[config.mk]
export PLATFORM = asap7
export DESIGN_NAME = pep_ks_result_dispatch
export DESIGN_NICKNAME = d
export VERILOG_FILES = /design/src/rtl/pep_common_param_pkg.sv /design/src/rtl/pep_ks_common_param_pkg.sv /design/src/rtl/pep_ks_result_dispatch_fifo_element.sv /design/src/rtl/pep_ks_result_dispatch.sv
export SDC_FILE = /design/constraint.sdc
export NUM_CORES = 1
export LEC_CHECK = 0
export ABC_AREA = 1
export BUFFER_PORTS_ARGS = -buffer_cell BUFx2_ASAP7_75t_R
export CAP_MARGIN = 25
export CORE_MARGIN = 2
export CORE_UTILIZATION = 35
export CORNER = TC
export CTS_CLUSTER_SIZE = 30
export DETAILED_ROUTE_END_ITERATION = 8
export SYNTH_ARGS = -nofsm -noshare
export SYNTH_HDL_FRONTEND = slang
export SYNTH_HIERARCHICAL = 1
export SYNTH_MINIMUM_KEEP_SIZE = 0
export SYNTH_SLANG_ARGS = --single-unit
[constraint.sdc]
# times in ps, capacitances in fF
create_clock -name clk -period 350 [get_ports clk]
set_input_delay 52.5 -clock clk [delete_from_list [all_inputs] [get_ports clk]]
set_output_delay 52.5 -clock clk [all_outputs]
set_load 1 [all_outputs]
[src/rtl/pep_common_param_pkg.sv]
// Global PBS batch and LWE parameters shared across the PEP pipeline.
package pep_common_param_pkg;
    localparam int BATCH_PBS_NB   = 4;
    localparam int BPBS_ID_W      = $clog2(BATCH_PBS_NB);
    localparam int LWE_K_P1       = 8;
    localparam int LWE_COEF_W     = 16;
    localparam int KS_MAX_ERROR_W = 8;
endpackage

[src/rtl/pep_ks_common_param_pkg.sv]
// Key-switch result record and batch-pointer helpers.
package pep_ks_common_param_pkg;
    import pep_common_param_pkg::*;

    localparam int KS_LOOP_W  = $clog2(LWE_K_P1);
    // Batch pointers carry one extra wrap bit so full and empty differ.
    localparam int BPBS_PTR_W = BPBS_ID_W + 1;

    typedef struct packed {
        logic [KS_LOOP_W-1:0]                          ks_loop;
        logic [BPBS_PTR_W-1:0]                         wp;
        logic [BPBS_PTR_W-1:0]                         rp;
        logic [BATCH_PBS_NB-1:0][LWE_COEF_W-1:0]       lwe_a;
        logic [BATCH_PBS_NB-1:0][KS_MAX_ERROR_W-1:0]   corr_a;
    } ks_result_t;

    localparam int KS_RESULT_W = $bits(ks_result_t);

    function automatic logic [BPBS_PTR_W-1:0] pt_elt_nb(input logic [BPBS_PTR_W-1:0] wp,
                                                        input logic [BPBS_PTR_W-1:0] rp);
        return wp - rp;
    endfunction
endpackage

[src/rtl/pep_ks_result_dispatch_fifo_element.sv]
// Small register-based skid FIFO with combinational head output.
module fifo_element #(
    parameter int WIDTH = 8,
    parameter int DEPTH = 2
) (
    input  logic             clk,
    input  logic             s_rst_n,
    input  logic [WIDTH-1:0] in_data,
    input  logic             in_vld,
    output logic             in_rdy,
    output logic [WIDTH-1:0] out_data,
    output logic             out_vld,
    input  logic             out_rdy
);
    localparam int PTR_W = (DEPTH > 1) ? $clog2(DEPTH) : 1;
    localparam int CNT_W = $clog2(DEPTH + 1);

    logic [WIDTH-1:0] mem [DEPTH];
    logic [PTR_W-1:0] wr_ptr_reg, rd_ptr_reg;
    logic [CNT_W-1:0] count_reg;
    logic             push, pop;

    function automatic logic [PTR_W-1:0] ptr_inc(input logic [PTR_W-1:0] p);
        return (p == PTR_W'(DEPTH - 1)) ? '0 : p + 1'b1;
    endfunction

    assign in_rdy   = s_rst_n && (count_reg != CNT_W'(DEPTH));
    assign out_vld  = (count_reg != '0);
    assign out_data = mem[rd_ptr_reg];
    assign push     = in_vld & in_rdy;
    assign pop      = out_vld & out_rdy;

    always_ff @(posedge clk) begin
        if (!s_rst_n) begin
            wr_ptr_reg <= '0;
            rd_ptr_reg <= '0;
            count_reg  <= '0;
        end else begin
            if (push) wr_ptr_reg <= ptr_inc(wr_ptr_reg);
            if (pop)  rd_ptr_reg <= ptr_inc(rd_ptr_reg);
            case ({push, pop})
                2'b10:   count_reg <= count_reg + 1'b1;
                2'b01:   count_reg <= count_reg - 1'b1;
                default: count_reg <= count_reg;
            endcase
        end
    end

    // Payload storage is deliberately left out of reset.
    for (genvar gi = 0; gi < DEPTH; gi++) begin : g_entry
        always_ff @(posedge clk) begin
            if (push && (wr_ptr_reg == PTR_W'(gi))) mem[gi] <= in_data;
        end
    end
endmodule

[src/rtl/pep_ks_result_dispatch.sv]
// Serialises buffered key-switch results into one LWE coefficient per cycle.
module pep_ks_result_dispatch
    import pep_common_param_pkg::*;
    import pep_ks_common_param_pkg::*;
#(
    parameter int IN_FIFO_DEPTH = 2
) (
    input  logic                      clk,
    input  logic                      s_rst_n,
    input  logic [KS_RESULT_W-1:0]    ks_seq_result,
    input  logic                      ks_seq_result_vld,
    output logic                      ks_seq_result_rdy,
    input  logic                      reset_cache,
    output logic [LWE_COEF_W-1:0]     ks_coef_lwe,
    output logic [KS_MAX_ERROR_W-1:0] ks_coef_corr,
    output logic [KS_LOOP_W-1:0]      ks_coef_idx,
    output logic [BPBS_ID_W-1:0]      ks_coef_pid,
    output logic                      ks_coef_last,
    output logic                      ks_coef_body,
    output logic                      ks_coef_vld,
    input  logic                      ks_coef_rdy,
    output logic                      ks_batch_done
);
    logic [KS_RESULT_W-1:0] fifo_out;
    ks_result_t             fifo_data;
    logic                   fifo_vld, fifo_rdy;

    ks_result_t             work_data_reg;
    logic                   work_vld_reg;
    logic [BPBS_ID_W-1:0]   elt_reg;
    logic                   reset_loop_reg;
    logic                   done_reg;

    logic [BPBS_PTR_W-1:0]  work_n, fifo_n, pid_sum;
    logic                   accept, last_acc, load;

    fifo_element #(
        .WIDTH (KS_RESULT_W),
        .DEPTH (IN_FIFO_DEPTH)
    ) u_in_fifo (
        .clk      (clk),
        .s_rst_n  (s_rst_n),
        .in_data  (ks_seq_result),
        .in_vld   (ks_seq_result_vld),
        .in_rdy   (ks_seq_result_rdy),
        .out_data (fifo_out),
        .out_vld  (fifo_vld),
        .out_rdy  (fifo_rdy)
    );

    assign fifo_data = fifo_out;
    assign fifo_n    = pt_elt_nb(fifo_data.wp, fifo_data.rp);
    assign work_n    = pt_elt_nb(work_data_reg.wp, work_data_reg.rp);
    assign pid_sum   = {1'b0, work_data_reg.rp[BPBS_ID_W-1:0]} + {1'b0, elt_reg};

    assign ks_coef_vld   = work_vld_reg & ~reset_loop_reg;
    assign ks_coef_lwe   = work_data_reg.lwe_a[elt_reg];
    assign ks_coef_corr  = work_data_reg.corr_a[elt_reg];
    assign ks_coef_idx   = work_data_reg.ks_loop;
    assign ks_coef_pid   = (pid_sum >= BPBS_PTR_W'(BATCH_PBS_NB))
                           ? BPBS_ID_W'(pid_sum - BPBS_PTR_W'(BATCH_PBS_NB))
                           : BPBS_ID_W'(pid_sum);
    assign ks_coef_last  = ({1'b0, elt_reg} == (work_n - 1'b1));
    assign ks_coef_body  = (work_data_reg.ks_loop == KS_LOOP_W'(LWE_K_P1 - 1));
    assign ks_batch_done = done_reg & ~reset_loop_reg;

    assign accept   = ks_coef_vld & ks_coef_rdy;
    assign last_acc = accept & ks_coef_last;
    // Pull the next result in the same cycle the last element leaves; drain while flushing.
    assign fifo_rdy = reset_loop_reg | ~work_vld_reg | last_acc;
    assign load     = fifo_vld & fifo_rdy & ~reset_loop_reg;

    always_ff @(posedge clk) begin
        if (!s_rst_n) begin
            work_vld_reg   <= 1'b0;
            elt_reg        <= '0;
            reset_loop_reg <= 1'b0;
            done_reg       <= 1'b0;
        end else begin
            reset_loop_reg <= reset_cache;
            done_reg       <= last_acc & ks_coef_body;
            if (reset_loop_reg) begin
                work_vld_reg <= 1'b0;
                elt_reg      <= '0;
            end else if (load) begin
                // Empty results never occupy the working register.
                work_vld_reg <= (fifo_n != '0);
                elt_reg      <= '0;
            end else if (last_acc) begin
                work_vld_reg <= 1'b0;
                elt_reg      <= '0;
            end else if (accept) begin
                elt_reg      <= elt_reg + 1'b1;
            end
        end
    end

    always_ff @(posedge clk) begin
        if (load) work_data_reg <= fifo_data;
    end

    // ks_loop continuity tracking for the sequencing check below.
    logic [KS_LOOP_W-1:0] prev_loop_reg, exp_loop;
    logic                 loop_seen_reg;

    assign exp_loop = (prev_loop_reg == KS_LOOP_W'(LWE_K_P1 - 1)) ? '0 : prev_loop_reg + 1'b1;

    always_ff @(posedge clk) begin
        if (!s_rst_n) begin
            loop_seen_reg <= 1'b0;
            prev_loop_reg <= '0;
        end else if (reset_loop_reg) begin
            loop_seen_reg <= 1'b0;
        end else if (load) begin
            loop_seen_reg <= 1'b1;
            prev_loop_reg <= fifo_data.ks_loop;
        end
    end

    a_elt_bound: assert property (@(posedge clk) disable iff (!s_rst_n)
        load |-> (fifo_n <= BPBS_PTR_W'(BATCH_PBS_NB)));

    a_loop_seq: assert property (@(posedge clk) disable iff (!s_rst_n)
        (load && loop_seen_reg) |-> (fifo_data.ks_loop == exp_loop));
endmodule

==> results of run 1 <==
[worst max-delay path, cell delays in order, from the launching register on]
cell      delay, ps
DFFHQNx1         58
INVx2            14
NOR2x1           15
FAx1             61
XOR2x2           44
AOI21x1          11
NAND2x1          19
NOR2x2           15
BUFx6f           19
BUFx6f           16
[power by group]
| group | total, W | internal (W) | switching, W |
|---|---|---|---|
| Combinational | 0.00294 | 0.00143 | 0.00150 |
| Clock | 0.000917 | 0.000513 | 0.000404 |
| Sequential | 0.00235 | 0.00205 | 0.000301 |
| Total | 0.00620 | 0.00399 | 0.00221 |
[cell families after synthesis]
kind of cell / after synthesis / share of synthesized area [%]
and+or+nand+nor: 586 / 22.9
AOI/OAI and AO/OA: 535 / 23.4
buffers and inverters: 430 / 11.0
DFF: 325 / 41.7
xor gates and xnor gates: 13 / 0.918
adders and majority gates: 1 / 0.0898
[metal layers]
| layer | wire [um] | part of all wire (%) |
|---|---|---|
| M4 | 307 | 6.3 |
| M2 | 2210 | 45 |
| M6 | 0 | 0 |
| M3 | 2180 | 45 |
| M5 | 163 | 3.3 |
| M7 | 0 | 0 |
[what timing repair did]
action | CTS | global route
hold endpoints to repair | 200 | 15
setup endpoints to repair | 133 | 136
setup buffers | 17 | 20
resized for setup | 84 | 73
cloned | 12 | 3
pin swaps | 91 | 68
hold buffers | 158 | 15
[worst max-delay path by stage]
stage | end | slack, ps | cells after the start
6_report | ks_coef_last | -67 | 9
5_1_grt | ks_coef_last | -84 | 9
4_1_cts | ks_coef_last | -70 | 9
3_5_place_dp | work_data_reg[59] | -15 | 12
3_3_place_gp | work_data_reg[60] | -12 | 12
2_1_floorplan | work_data_reg[1] | -18 | 12
[Yosys cell counts, drive strengths merged]
library cell | n | share of area (%)
NOR3 | 3 | 0.21
AND3 | 24 | 0.92
AND4 | 1 | 0.045
DFFHQN | 325 | 42
OA21 | 108 | 4.9
AO21 | 306 | 12
AOI21 | 10 | 0.51
INV | 307 | 5.9
AND2 | 4 | 0.15
XOR2 | 9 | 0.64
NOR2 | 199 | 7.7
XNOR2 | 4 | 0.28
BUF | 123 | 5.1
FA | 1 | 0.090
NAND2 | 351 | 14
OAI21 | 111 | 5.7
NAND3 | 4 | 0.28
[metrics by stage]
| step | setup slack [ps] | power (W) | cell area, um^2 | utilization (%) |
|---|---|---|---|---|
| detailed placement | -15.3 | 0.00506 | 242 | 38.0 |
| floorplan | -18.1 | 0.00467 | 227 | - |
| CTS | -69.7 | 0.00612 | 269 | 42.2 |
| global placement | -12.1 | 0.00505 | 242 | 38.0 |
| global route | -84.4 | 0.00643 | 274 | 43.0 |
| finish | -67.2 | 0.00620 | 274 | 43.0 |
[final cells by class]
type	instances	area, um^2
repair buffers	438	41.7
clock inverters	3	0.539
well taps	233	6.79
fillers	3237	364
flip-flops and latches	325	94.8
multi-input cells	1135	108
inverters	307	13.6
clock buffers	33	8.51
==> impl_metrics.toml, run 1 <==
[status]
outcome = "finished with violations"
violations = "setup timing"

[yosys]
ys_seq_elements = 325
syn_area_um2 = 227
ys_seq_area_share_pct = 41.7
synthCells = 1890
syn-num-nets = 2001
ys_warn_count = 33
syn_avg_cell_area_um2 = 0.120
synth_cell_types = 26

[sta]
finalCritPeriodShare_pct = 119
relSlewSlack_pct = 25.8
hold_viol_final = 0
final-setup-viol-count = 132
max_freq_ghz = 2.40
rsz0062_at_grt = "true"
holdWs_ps = 3.05
setup_tns_ps = -4967
layout_min_cycle_time_ps = 417
skew_ps = 8.82
worstMarginPinSlew_ps = 237
slew_violations = 0
fin_ws_ps = -67.2

[job]
cap_violations = 0

[critical_path]
cp.arrival_ps = 365
endpoint_kind = "output port"
required_ps = 298
reg2reg_to = "work_data_reg[51]"
r2r_start = "work_data_reg[96]"
r2r_cells = 14
path_class = "flip-flop to output port"
start_kind = "flip-flop"
path_max_fanout = 2
reg2reg_slack_ps = -53
crit_start = "work_data_reg[96]"

[finish]
largest_register_ffs = 210
layout_commonest_cell = "NAND2x1"
layout-drive-gt1-share_pct = 31.5
final_cell_mix = "345 x NAND2x1, 322 x DFFHQNx1, 303 x INVx1"
syn2layout_area_growth_pct = 20.5
layout.nets = 2338
n_antenna_cell = 0
finalNonFillerCells = 2474

[cts]
clockBufferDepth = 3
root_buffer = "BUFx8"
cts_num_sinks = 325
clock_latency_ps = 91
ctsHtreeMaxLevel = 1
cts_buffers = 20
clk_pin_slew_ps = 18
cts_tree = "built"

[global_route]
grt_max_degree = 108
groute.usage.overall_pct = 6.57
grt_use_m4_pct = 1.57
first_global_vias = 14500
grt-busiest-layer = "M2"
gr-total-overflow = 0
grt_pass1_wl_um = 7510
use_m3_pct = 12.5
use_m2_pct = 16.4

[placed_design]
dp_cells = 2225
dp_hpwl_um = 3400
portBuffers = 143
gp_congestion = 0.543

[die]
num_rows = 93
dieArea_um2 = 869
io_pins = 144
core_um2 = 637
initial_core_util_pct = 35.7
die_w_um = 29.5
dieHeight_um = 29.5

[power]
leakagePower_nw = 246
powerDensity_nw_per_um2 = 22700
peakVddDrop_mv = 9.23

[drt]
wl_per_cell_um = 1.97
antenna_left = 0
vias = 15300
drt-pass1-iter-count = 4
viasPerCell = 6.18
wl_um = 4870
drt_iter0_drc = 303
drc_errors = 0

[worst_hold_path]
hp-start = "ks_seq_result[69]"
min_delay_path_depth = 3
hold_path_class = "primary input to flip-flop"
min_to = "u_in_fifo/mem[1][69]"
(Power assumes the default switching activity.)
==> run 2: changes to the inputs <==
--- a/config.mk
+++ b/config.mk
@@ -9,7 +9,7 @@
 export BUFFER_PORTS_ARGS = -buffer_cell BUFx2_ASAP7_75t_R
 export CAP_MARGIN = 25
 export CORE_MARGIN = 2
-export CORE_UTILIZATION = 35
+export CORE_UTILIZATION = 43
 export CORNER = TC
 export CTS_CLUSTER_SIZE = 30
 export DETAILED_ROUTE_END_ITERATION = 8
==> constraint.sdc (replaced) <==
# times in ps, capacitances in fF
create_clock -name clk -period 370 [get_ports clk]
set_input_delay 55.5 -clock clk [delete_from_list [all_inputs] [get_ports clk]]
set_output_delay 55.5 -clock clk [all_outputs]
set_load 1 [all_outputs]
==> impl_metrics.toml, run 2 (synthesized netlist as in run 1, its figures left out) <==
[critical_path]
path_class = "flip-flop to output port"
cp.arrival_ps = 359
r2r_cells = 14
reg2reg_to = "work_data_reg[35]"
r2r_start = "work_data_reg[96]"
reg2reg_slack_ps = -29
endpoint_kind = "output port"
start_kind = "flip-flop"
required_ps = 315
path_max_fanout = 2

[sta]
max_freq_ghz = 2.41
relSlewSlack_pct = 22.0
slew_violations = 0
finalCritPeriodShare_pct = 112
worstMarginPinSlew_ps = 250
final-setup-viol-count = 110
skew_ps = 11.6
rsz0062_at_grt = "true"
fin_ws_ps = -44.7
hold_viol_final = 0
layout_min_cycle_time_ps = 415

[drt]
antenna_left = 0
viasPerCell = 6.46
vias = 15100
dr_wl_m3_um = 2050
drc_errors = 0
wl_um = 4710
wl_m2_um = 2250
wl_m4_um = 277
wl_per_cell_um = 2.02
drt_iter0_drc = 223
drt-pass1-iter-count = 4

[cts]
cts_buffers = 19
clock_latency_ps = 93
cts_num_sinks = 325
cts_tree = "built"
root_buffer = "BUFx8"
clockBufferDepth = 3
clk_pin_slew_ps = 19
ctsHtreeMaxLevel = 1

[finish]
fin_area_um2 = 265
syn2layout_area_growth_pct = 16.5
fillers = 2708
layout_commonest_cell = "NAND2x1"
final_cell_mix = "343 x NAND2x1, 323 x DFFHQNx1, 303 x INVx1"
layout.nets = 2265
n_antenna_cell = 0
layout-drive-gt1-share_pct = 29.3
largest_register_ffs = 210

[worst_hold_path]
min_to = "u_in_fifo/mem[1][48]"
min_delay_path_depth = 3
hp-start = "ks_seq_result[48]"
hold_path_class = "primary input to flip-flop"

[global_route]
groute.usage.overall_pct = 7.48
gr-total-overflow = 0
first_global_vias = 13700
grt_pass1_wl_um = 7240
grt_max_degree = 108

[die]
dieHeight_um = 27.0
io_pins = 144
die_w_um = 27.0
num_rows = 84
core_um2 = 519
initial_core_util_pct = 43.8
dieArea_um2 = 728

[placed_design]
postPlaceCellArea_um2 = 239
dp_hpwl_um = 3200
portBuffers = 143
gp_congestion = 0.546

[job]
cap_violations = 0

[power]
peakVddDrop_mv = 8.17
leakagePower_nw = 236
powerDensity_nw_per_um2 = 21800
power_w = 0.00578

[status]
violations = "setup timing"
outcome = "finished with violations"
## run 2: cell types whose count changed in the layout (fill, tap and decap cells not counted), sizes merged
cell / previous run / this run
BUF: 471 / 394
CKINVDC: 1 / 0
INV: 309 / 313
## run 2: repair_timing
action,4_1_cts,5_1_grt
endpoints found under the setup margin,90,130
hold endpoints to repair,136,8
hold buffers,109,8
gates cloned,14,7
setup buffers,12,6
resized for setup,42,39
pin swaps,114,14
## run 2: worst max-delay path by stage
| stage | startpoint | slack, ps | end |
|---|---|---|---|
| final | work_data_reg[96] | -45 | ks_coef_last |
| after global routing | work_data_reg[96] | -58 | ks_coef_last |
| after CTS | work_data_reg[96] | -58 | ks_coef_last |
| after detailed placement | work_data_reg[96] | -4 | work_data_reg[53] |
| after global placement | work_data_reg[96] | -1 | work_data_reg[8] |
| after floorplan | work_data_reg[96] | -2 | work_data_reg[1] |
## run 2: layer usage
layer	up-vias	part of all wire (%)	GRT usage, %
M5	2	2.8	1.51
M4	99	5.9	1.54
M1	6345	-	-
M2	8130	48	20.0
M6	0	0.021	0
M3	519	44	13.5
M7	-	0	0
## run 2: critical path: stages, from the launching register on
cell and delay (ps):
DFFHQNx1 58, INVx2 14, NOR2x1 15, FAx1 58, XOR2x2 42, AOI21x1 11, NAND2x1 18, NOR2x2 14
BUFx6f 19, BUFx6f 16
## run 2: stage by stage
| stage | hold WS (ps) | utilization (%) | setup TNS (ps) | worst slack [ps] | cells |
|---|---|---|---|---|---|
| final | 3.16 | 51.0 | -1523 | -44.7 | 2335 |
| after global routing | 0.139 | 51.0 | -2785 | -57.7 | 2335 |
| after CTS | 0.244 | 50.2 | -2839 | -57.9 | 2314 |
| after detailed placement | 63.1 | 46.1 | -30.5 | -3.79 | 2145 |
| after global placement | 62.6 | 46.1 | -3.13 | -1.20 | 2145 |
| after floorplan | 58.3 | - | -39.0 | -2.27 | 1890 |
## run 2: cell type report
class                      instances  area, um^2  share of cell area [%]
sequential                       325        94.8                    35.8
inverter                         307        13.5                    5.11
clock buffer                      28        6.88                    2.60
multi-input combinational       1135         108                    40.8
clock inverter                     6       0.583                   0.220
tap                              168        4.90                    1.85
timing repair buffer             366        36.1                    13.6
## run 2: power by group
part / total, W / switching [W] / internal, W
Clock: 0.000769 / 0.000375 / 0.000394
Combinational: 0.00279 / 0.00143 / 0.00136
Sequential: 0.00223 / 0.000292 / 0.00193
Total: 0.00578 / 0.00209 / 0.00369
==> run 3: changes to the inputs <==
--- a/config.mk
+++ b/config.mk
@@ -8,11 +8,14 @@
 export ABC_AREA = 1
 export BUFFER_PORTS_ARGS = -buffer_cell BUFx2_ASAP7_75t_R
 export CAP_MARGIN = 25
+export CELL_PAD_IN_SITES_DETAIL_PLACEMENT = 0
+export CELL_PAD_IN_SITES_GLOBAL_PLACEMENT = 1
 export CORE_MARGIN = 2
 export CORE_UTILIZATION = 43
 export CORNER = TC
 export CTS_CLUSTER_SIZE = 30
 export DETAILED_ROUTE_END_ITERATION = 8
+export PLACE_DENSITY_LB_ADDON = 0.1
 export SYNTH_ARGS = -nofsm -noshare
 export SYNTH_HDL_FRONTEND = slang
 export SYNTH_HIERARCHICAL = 1
==> impl_metrics.toml, run 3 (synthesized netlist as in run 1, its figures left out) <==
[status]
outcome = "finished with violations"
violations = "setup timing"

[power]
switching_power_w = 0.00213
clockPowerShare_pct = 14.9
powerDensity_nw_per_um2 = 21900
comb_power_share_pct = 47.6
p_seq_share_pct = 37.5
intPower_w = 0.00379
leakagePower_nw = 244
power_w = 0.00592
p_sw_share_pct = 36.0
peakVddDrop_mv = 9.79

[critical_path]
crit_start = "work_data_reg[96]"
r2r_cells = 14
reg2reg_slack_ps = -24
cp.arrival_ps = 361
crit_path_frequent_cell = "BUFx6f"
start_kind = "flip-flop"
crit_end = "ks_coef_last"
cpMaxStageDelayCell = "DFFHQNx1"
reg2reg_to = "work_data_reg[75]"
path_max_fanout = 2
endpoint_kind = "output port"
max_stage_delay_ps = 59
path_class = "flip-flop to output port"
r2r_start = "work_data_reg[96]"
required_ps = 315
crit_chain = "INVx2, NOR2x1, FAx1, XOR2x2, AOI21x1, NAND2x1, NOR2x2, BUFx6f, BUFx6f"

[drt]
wl_m4_um = 252
drt_iter0_drc = 304
dr_wl_m3_um = 2110
drc_errors = 0
wl_per_cell_um = 2.04
viasPerCell = 6.37
vias = 15200
wl_um = 4850
wl_m2_um = 2340
drt-pass1-iter-count = 4
antenna_left = 0

[die]
initial_core_util_pct = 43.8
core_um2 = 519
dieArea_um2 = 728
num_rows = 84
dieHeight_um = 27.0
io_pins = 144
die_w_um = 27.0

[finish]
final_cell_mix = "327 x NAND2x1, 323 x DFFHQNx1, 304 x INVx1"
layout_commonest_cell = "NAND2x1"
n_antenna_cell = 0
syn2layout_area_growth_pct = 19.0
fin_area_um2 = 270
fillers = 2875
final_util_pct = 52.1
layout.nets = 2310
largest_register_ffs = 210
layout-drive-gt1-share_pct = 31.4

[sta]
rsz0062_at_grt = "true"
relSlewSlack_pct = 6.74
hold_viol_final = 0
final-setup-viol-count = 111
layout_min_cycle_time_ps = 417
skew_ps = 11.7
max_freq_ghz = 2.40
fin_ws_ps = -46.8
setup_tns_ps = -1902
worstMarginPinSlew_ps = 298
slew_violations = 0
finalCritPeriodShare_pct = 113

[placed_design]
gp_congestion = 0.549
dp_slack_ps = -2.36
dp_hpwl_um = 3270
postPlaceCellArea_um2 = 239
portBuffers = 143

[global_route]
grt_max_degree = 108
groute.usage.overall_pct = 7.51
first_global_vias = 13500
gr-total-overflow = 0
grt_pass1_wl_um = 7230

[cts]
ctsHtreeMaxLevel = 1
clock_latency_ps = 93
cts_buffers = 19
cts_num_sinks = 325
clk_pin_slew_ps = 18
clockBufferDepth = 3
cts_tree = "built"
root_buffer = "BUFx8"

[job]
cap_violations = 0

[worst_hold_path]
hold_path_class = "primary input to flip-flop"
[run 3: changes by cell type in the layout (fill, tap and decap cells not counted), moves of 4 or more]
cell,before,now
BUFx12f,18,27
BUFx2,263,285
NAND2x1,343,327
BUFx6f,29,33
NAND2x2,8,24
BUFx3,44,58
BUFx16f,22,17
[run 3: worst max-delay path, delay by kind of cell, from the launching register on]
family,cells,cell delay (ps)
adders and majority gates,1,58
DFF,1,59
and+or+nand+nor,3,49
xor gates and xnor gates,1,42
AOI/OAI and AO/OA,1,11
buffers and inverters,3,51
[run 3: per-stage QoR]
step                      std cells  hold WS (ps)
after floorplan                1890          58.3
after global routing           2380         0.160
final                          2380          5.97
after global placement         2149          62.8
after detailed placement       2149          62.9
after CTS                      2317        0.0344
[run 3: cell type report]
| type | instances | area (um^2) | share of cell area, % |
|---|---|---|---|
| clock buffers | 30 | 8.53 | 3.15 |
| repair inverters | 1 | 0.102 | 0.0377 |
| clock inverters | 4 | 0.408 | 0.151 |
| flip-flops and latches | 325 | 94.8 | 35.1 |
| well taps | 168 | 4.90 | 1.81 |
| repair buffers | 410 | 39.2 | 14.5 |
| inverters | 307 | 13.6 | 5.01 |
| multi-input cells | 1135 | 109 | 40.3 |
[run 3: worst min-delay path by stage]
stage / startpoint / endpoint / slack [ps] / cells after the start
3_3_place_gp: work_data_reg[49] / work_data_reg[49] / 63 / 3
5_1_grt: ks_seq_result[83] / u_in_fifo/mem[1][83] / 0.2 / 3
4_1_cts: ks_seq_result[55] / u_in_fifo/mem[1][55] / 0.03 / 3
3_5_place_dp: work_data_reg[30] / work_data_reg[30] / 63 / 3
2_1_floorplan: s_rst_n / done_reg / 58 / 1
6_report: ks_seq_result[79] / u_in_fifo/mem[1][79] / 6 / 3
[run 3: power by group through the flow]
stage	clock (W)	sequential, W	combinational [W]
global placement	0	0.00227	0.00249
floorplan	0	0.00221	0.00220
detailed placement	0	0.00226	0.00250
global route	0.000919	0.00225	0.00297
finish	0.000880	0.00222	0.00282
CTS	0.000893	0.00223	0.00261
[run 3: metal layers]
metal  GRT usage (%)  share of wire (%)  vias to the layer above
M7                 0                  0                        -
M6                 0                  0                        0
M5              1.61                3.0                        0
M4              1.46                5.2                      104
M3              13.4                 44                      470
M2              20.3                 48                     8158
M1                 -                  -                     6435
[run 3: repair_timing]
item / in CTS / in global routing
setup buffers: 11 / 23
setup endpoints to repair: 70 / 135
cloned: 7 / 14
pin swaps: 70 / 61
hold buffers: 116 / 30
endpoints found under the hold margin: 158 / 30
gates resized for setup: 46 / 96
